===== config.mk =====
export PLATFORM = asap7
export DESIGN_NAME = iq_upconverter
export DESIGN_NICKNAME = d
export VERILOG_FILES = /design/src/rtl/iq_upconverter.sv
export SDC_FILE = /design/constraint.sdc
export NUM_CORES = 2
export LEC_CHECK = 0
export ABC_AREA = 1
export BUFFER_PORTS_ARGS = -buffer_cell BUFx2_ASAP7_75t_R
export CAP_MARGIN = 20
export CORE_MARGIN = 1
export CORE_UTILIZATION = 45
export CORNER = BC
export DETAILED_ROUTE_END_ITERATION = 10
export PLACE_DENSITY = 0.72
export SYNTH_ARGS = -nofsm -noshare
export SYNTH_HDL_FRONTEND = slang
export SYNTH_SLANG_ARGS = --single-unit

===== constraint.sdc =====
# times in ps, capacitances in fF
create_clock -name clk -period 1020 [get_ports clk]
set_input_delay 51 -clock clk [delete_from_list [all_inputs] [get_ports clk]]
set_output_delay 51 -clock clk [all_outputs]
set_load 5 [all_outputs]

===== src/rtl/iq_upconverter.sv =====
// rtl/iq_upconverter.sv - zero-order-hold I/Q upconverter mixing baseband symbols onto an NCO carrier
module iq_upconverter #(
  parameter int SPS = 8,
  parameter int W   = 16
) (
  input  logic         clk,
  input  logic         reset,
  input  logic [W-1:0] i_in,
  input  logic [W-1:0] q_in,
  input  logic         in_valid,
  output logic         in_ready,
  input  logic [W-1:0] cos_in,
  input  logic [W-1:0] sin_in,
  output logic [W-1:0] s_out,
  output logic         out_valid,
  output logic         underrun
);

  localparam int CW = (SPS > 1) ? $clog2(SPS) : 1;

  typedef enum logic {IDLE, RUN} state_t;

  state_t               state, state_nxt;
  logic [CW-1:0]        cnt, cnt_nxt;
  logic signed [W-1:0]  hold_i, hold_q, hold_i_nxt, hold_q_nxt;
  logic                 underrun_nxt;
  logic                 last, accept;

  logic signed [2*W-1:0] p_i, p_q;
  logic signed [2*W:0]   d;
  logic                  act1, act2;
  logic [W-1:0]          sat_val;

  assign last   = (cnt == CW'(SPS - 1));
  assign accept = in_valid & in_ready;

  always_comb begin
    state_nxt    = state;
    cnt_nxt      = cnt;
    hold_i_nxt   = hold_i;
    hold_q_nxt   = hold_q;
    underrun_nxt = 1'b0;
    in_ready     = 1'b0;
    case (state)
      IDLE: begin
        in_ready = !reset;
        if (accept) begin
          hold_i_nxt = i_in;
          hold_q_nxt = q_in;
          cnt_nxt    = '0;
          state_nxt  = RUN;
        end
      end
      RUN: begin
        in_ready = !reset && last;
        cnt_nxt  = cnt + 1'b1;
        if (last) begin
          cnt_nxt = '0;
          if (accept) begin
            hold_i_nxt = i_in;
            hold_q_nxt = q_in;
          end else begin
            // Starved: zeroed hold values keep the pipeline draining zeros.
            state_nxt    = IDLE;
            hold_i_nxt   = '0;
            hold_q_nxt   = '0;
            underrun_nxt = 1'b1;
          end
        end
      end
      default: state_nxt = IDLE;
    endcase
  end

  always_ff @(posedge clk) begin
    if (reset) begin
      state    <= IDLE;
      cnt      <= '0;
      hold_i   <= '0;
      hold_q   <= '0;
      underrun <= 1'b0;
    end else begin
      state    <= state_nxt;
      cnt      <= cnt_nxt;
      hold_i   <= hold_i_nxt;
      hold_q   <= hold_q_nxt;
      underrun <= underrun_nxt;
    end
  end

  // Keep the two guard bits above the Q1 output position; anything but all-equal overflows.
  always_comb begin
    sat_val = d[2*W-2:W-1];
    if (d[2*W:2*W-2] != 3'b000 && d[2*W:2*W-2] != 3'b111)
      sat_val = d[2*W] ? {1'b1, {(W-1){1'b0}}} : {1'b0, {(W-1){1'b1}}};
  end

  always_ff @(posedge clk) begin
    if (reset) begin
      p_i       <= '0;
      p_q       <= '0;
      d         <= '0;
      s_out     <= '0;
      act1      <= 1'b0;
      act2      <= 1'b0;
      out_valid <= 1'b0;
    end else begin
      p_i       <= (2*W)'(hold_i) * (2*W)'($signed(cos_in));
      p_q       <= (2*W)'(hold_q) * (2*W)'($signed(sin_in));
      act1      <= (state == RUN);
      d         <= (2*W+1)'(p_i) - (2*W+1)'(p_q);
      act2      <= act1;
      s_out     <= sat_val;
      out_valid <= act2;
    end
  end

endmodule


Yosys cells after proc, flatten, opt, wreduce, memory -nomap -nowiden
Cells that the tools add are included.
W data, S select, Z words.
{"block": "classes", "n_addsub": 2, "multipliers": 2, "n_eq_ne": 4, "n_mux": 18, "bitwise_logic": 3, "n_reduce_logical": 6}
{"op": "$mux W16", "n": 8}
{"op": "$mul A16 B16 Y32", "n": 2}
{"op": "$pmux W16 S2", "n": 2}
{"op": "$sub A32 B32 Y33", "n": 1}
{"op": "$mux W3", "n": 2}
{"op": "$pmux W3 S2", "n": 1}
{"op": "$pmux W1 S2", "n": 2}
{"op": "$add A3 B1 Y3 const B", "n": 1}
{"op": "$eq A3 B3 Y1 const B", "n": 1}
{"op": "$mux W1", "n": 3}
{"op": "$ne A3 B3 Y1 const B", "n": 1}
{"op": "$reduce_bool A3 Y1", "n": 1}
{"op": "$reduce_or A3 Y1", "n": 1}
{"op": "$logic_and A1 B1 Y1", "n": 2}
{"op": "$ne A2 B1 Y1 const B", "n": 1}
{"op": "$ne A2 B2 Y1 const B", "n": 1}
{"op": "$not A1 Y1", "n": 2}
{"op": "$reduce_and A2 Y1", "n": 1}
{"op": "$and A1 B1 Y1", "n": 1}
{"op": "$logic_not A1 Y1", "n": 1}
{"block": "totals", "regBits": 153, "in_bits": 67, "word_cells": 47}

Longest topological paths before layout
{"block": "depth", "ltp_word": 7, "mapped_depth": 31, "depth_no_buf": 30}

Least setup slack after synthesis
No wires, ideal clock.
{"block": "synth_path", "kind": "in2reg", "from": "in cos_in[2]", "to": "reg p_i[28]", "setup_ps": 11.7, "t_arrival_ps": 643.0, "slack_ps": 365.3, "cell_stages": 27, "n_path_buf": 1, "cell_sequence": "INVx1 -> BUFx2 -> NOR2x1 -> FAx1 -> INVx1 -> FAx1 -> NOR2x2 -> FAx1 -> INVx1 -> XOR2x2 -> FAx1 -> INVx1 -> FAx1 -> INVx1 -> NAND2x1 -> OA21x2 -> NOR2x1 -> INVx1 -> AOI22x1 -> AO21x1 -> AO21x1 -> AO21x1 -> AOI21x1 -> NOR2x1 -> AOI21x1 -> XOR2x2 -> NOR2x1"}
{"block": "synth_between", "elab_chain_len": 1}
{"item": "start, declared", "line_no": "12", "rtl": "input logic [W-1:0] cos_in,"}
{"item": "$mul A16 B16 Y32", "line_no": "108", "rtl": "p_i <= (2*W)'(hold_i) * (2*W)'($signed(cos_in));"}
{"item": "end signal, assigned", "line_no": "108"}
{"item": "end, declared", "line_no": "29", "rtl": "logic signed [2*W-1:0] p_i, p_q;"}
Every way passes these cells.
A chain may end at the register's enable or synchronous reset.

Final worst setup path
{"block": "layout_path", "from": "reg hold_i[2]", "to": "reg p_i[28]"}
{"block": "layout_between", "elab_chain_len": 1}
{"item": "start, declared", "line_no": "25", "rtl": "logic signed [W-1:0] hold_i, hold_q, hold_i_nxt, hold_q_nxt;"}
{"item": "start signal, assigned", "line_no": "85", "rtl": "hold_i <= hold_i_nxt;"}
{"item": "$mul A16 B16 Y32", "line_no": "108"}
Every way passes these cells.

==> flow_summary_export.csv <==
group,metric,value,unit
run_status,run_status,"completed",
global_routing,via_count_of_the_first_global_routing_pass,23164,
power,ir_worst_vdd,3.21,mV
detailed_routing,avgRoutedWirePerCell,1.92,µm
die,placementRows,104,
detailed_routing,amount_of_wire_on_m3_after_detailed_routing,3590,µm
clock_tree,clock_tree.buffer_depth,2,
die,die_w,30.3,µm
timing,finalMaxSlewViolations,0,
synthesis,postSynthCellCount,3341,
layout,antenna_cells,0,
power,cellLeakagePower,260,nW
clock_tree,worst_setup_hold_path_clk_slew,10,ps
worst_setup_path,crit_slowest_cell,"FAx1_ASAP7_75t_R",
clock_tree,number_of_sinks_on_the_clock_net,138,
clock_tree,cts-buffers-inserted,17,
detailed_routing,vias,23429,
timing,final.setup_skew,8.09,ps
worst_setup_path,worst_path_largest_cell_delay,96,ps
detailed_routing,drcViolationCount,0,
timing,rsz0062_at_grt,"false",
layout,postLayoutCellArea,376,µm²
layout,final_nets,3873,
synthesis,syn-num-nets,3872,
worst_setup_path,timing.critical_path.from_type,"flip-flop",
placement,gp_congestion,0.604,
synthesis,synth_top_area_cell,"FAx1_ASAP7_75t_R",
timing,setup_viols_final,0,
global_routing,grtUsageTotal,0.0953,
detailed_routing,wl_m2,2410,µm
global_routing,grt_first_pass_wirelength,11500,µm
global_routing,overflow,0,
detailed_routing,firstDrtPassIters,4,
die,core_box_area,793,µm²
die,effective_utilization_at_floorplan,0.455,
layout,layout-drive-gt1-share,0.209,
synthesis,ys_seq_elements,138,
global_routing,grt_start_max_net_pins,60,
worst_setup_path,critPathMostFrequentCell,"INVx1_ASAP7_75t_R",
synthesis,synth_sequential_area_ratio,0.111,
worst_setup_path,timing.critical_path.to_type,"flip-flop",
clock_tree,tritoncts,"done",
timing,max-slew-margin-rel,0.311,
synthesis,synth_top_cell_area_share,0.262,
placement,placed_area,366,µm²
clock_tree,number_of_buffers_inserted_by_post_cts_setup_repair,0,
clock_tree,cts_resized,0,
clock_tree,worst_skew_pair.late_latency,64,ps
detailed_routing,dr.first_iter.drc_count,438,
synthesis,synth.cell_area,361,µm²
clock_tree,root_buffer,"BUFx8_ASAP7_75t_R",
synthesis,synth.avg_cell_area,0.108,µm²
worst_setup_path,path_max_fanout,16,
worst_setup_path,critical_path_class,"reg -> reg",
detailed_routing,via_per_inst,6.48,
placement,dp.final_hpwl,5920,µm
worst_hold_path,min_path_type,"in -> reg",
placement,place_inst,3564,
worst_setup_path,worst-endpoint-required,1065,ps
layout,instances_no_fill,3616,
detailed_routing,routed-wl-m4,791,µm
layout,area_growth,4.15,%
timing,final_period_minus_worst_setup_slack,744,ps
job,max_cap_violations,0,
timing,hold_viol_final,0,
timing,fmaxAchievable,1340,MHz
die,die_area,919,µm²
synthesis,yosysUniqueCellTypes,34,
synthesis,synth_area_leaders,"FAx1_ASAP7_75t_R 26%, NOR2x1_ASAP7_75t_R 15%, INVx1_ASAP7_75t_R 11%, DFFHQNx1_ASAP7_75t_R 11%, XOR2x2_ASAP7_75t_R 9.6%",
timing,timing.hold.ws,7.33,ps
timing,fin_tns_setup,0,ps
timing,max_slew.worst_pin.slew,220,ps
die,die_h,30.3,µm
power,power_density,6620,mW/mm²
timing,period_share,0.730,
clock_tree,clock_tree.htree_level_count,4,
detailed_routing,antenna_violating_nets_post_route,0,
worst_setup_path,worstPathArrival,789,ps
die,pin_count,86,
placement,port_buffers,85,
synthesis,yosys_warnings,1,
detailed_routing,drt_wl_total,6940,µm
final timing paths:
| kind | from | end | slack, ps | depth (start not counted) |
|---|---|---|---|---|
| max reg2reg | hold_i[2] | p_i[28] | 276 | 27 |
| max | hold_i[2] | p_i[28] | 276 | 27 |
| min reg2reg | act1 | act2 | 33 | 1 |
| min | i_in[15] | hold_i[15] | 7 | 2 |
layer usage:
layer  GRT usage  part of all wire  vias to the layer above
M7             0                 0                        -
M6             0           0.00014                        0
M5        0.0169             0.021                        2
M4        0.0232              0.11                      117
M3         0.201              0.52                     1292
M2         0.221              0.35                    13370
M1             -                 -                     8648
layout make-up:
type | instances | area (µm²)
multi-input cells | 2136 | 270
flip-flops and latches | 138 | 40.2
fillers | 4186 | 417
clock buffers | 23 | 7.36
well taps | 261 | 7.61
repair buffers | 107 | 7.83
clock inverters | 9 | 1.40
inverters | 942 | 41.3
layout by cell type (no fill, tap or decap), types with 2 or more instances in the layout:
cell,netlist,layout
AND2x2_ASAP7_75t_R,177,177
AND3x1_ASAP7_75t_R,36,36
AO21x1_ASAP7_75t_R,121,121
AO221x1_ASAP7_75t_R,12,12
AO22x1_ASAP7_75t_R,6,6
AO32x1_ASAP7_75t_R,41,41
AOI21x1_ASAP7_75t_R,93,93
AOI22x1_ASAP7_75t_R,5,5
BUFx16f_ASAP7_75t_R,0,16
BUFx2_ASAP7_75t_R,121,106
BUFx24_ASAP7_75t_R,0,4
BUFx3_ASAP7_75t_R,1,2
CKINVDCx5p33_ASAP7_75t_R,0,2
DFFHQNx1_ASAP7_75t_R,138,138
FAx1_ASAP7_75t_R,464,464
INVx1_ASAP7_75t_R,936,935
INVx2_ASAP7_75t_R,4,5
INVx3_ASAP7_75t_R,1,2
INVx5_ASAP7_75t_R,0,3
INVx6_ASAP7_75t_R,0,2
MAJx2_ASAP7_75t_R,17,17
NAND2x1_ASAP7_75t_R,117,117
NAND2x2_ASAP7_75t_R,4,4
NAND3x1_ASAP7_75t_R,8,8
NOR2x1_ASAP7_75t_R,620,620
NOR3x1_ASAP7_75t_R,3,3
OA21x2_ASAP7_75t_R,86,86
OAI21x1_ASAP7_75t_R,51,51
OR2x2_ASAP7_75t_R,7,7
XNOR2x2_ASAP7_75t_R,44,44
XOR2x1_ASAP7_75t_R,3,3
XOR2x2_ASAP7_75t_R,217,217
power by group:
part           internal [mW]  total, mW  switching (mW)
clock                  0.217      0.328           0.110
sequential             0.317      0.368          0.0508
combinational          0.819       1.79           0.974
total                   1.35       2.49            1.14
flip-flops by register name (all words and copies together) (netlist names):
signal     flops
hold_i        16
out_valid      1
state          1
cnt            3
hold_q        16
d             18
act1           1
act2           1
p_i           32
p_q           32
underrun       1
s_out         16
kinds of logic (layout without fill, tap and decap cells):
logic type | after synthesis | in the layout | share of synthesized area
AOI/OAI and AO/OA | 416 | 416 | 0.123
xor gates and xnor gates | 265 | 265 | 0.118
adders and majority gates | 481 | 481 | 0.269
buffers and inverters | 1067 | 1081 | 0.140
DFF | 138 | 138 | 0.111
and+or+nand+nor | 974 | 974 | 0.239
timing repair:
action                     4_1_cts  5_1_grt
setup endpoints to repair        0        0
hold buffers                    20        0
hold endpoints to repair        20        0
Yosys cell counts (all sizes together):
cell	n
NAND2	121
AOI21	93
AND3	36
XOR2	220
AO221	12
OAI21	51
NOR3	3
BUF	125
AOI22	5
NAND3	8
XNOR2	45
AO22	6
NOR2	621
FA	464
AO21	121
INV	942
AND2	177
DFFHQN	138
MAJ	17
OA21	86
OA211	1
AO32	41
OR2	7
OR4	1
stage by stage:
step	power [mW]	worst slack [ps]	utilization
global route	2.60	243	0.474
finish	2.49	276	0.474
detailed placement	2.17	253	0.461
floorplan	2.03	365	-
global placement	2.16	269	0.461
CTS	2.51	272	0.474
critical path: cells and delay by family (launching register included):
kind            cells  cell delay, ps
compound gates     12             222
xor+xnor            2              52
fa+ha+maj           3             168
buf+inv             5             110
flops               1              91
simple gates        5              73
No activity file was read; power rests on OpenSTA's default activity.
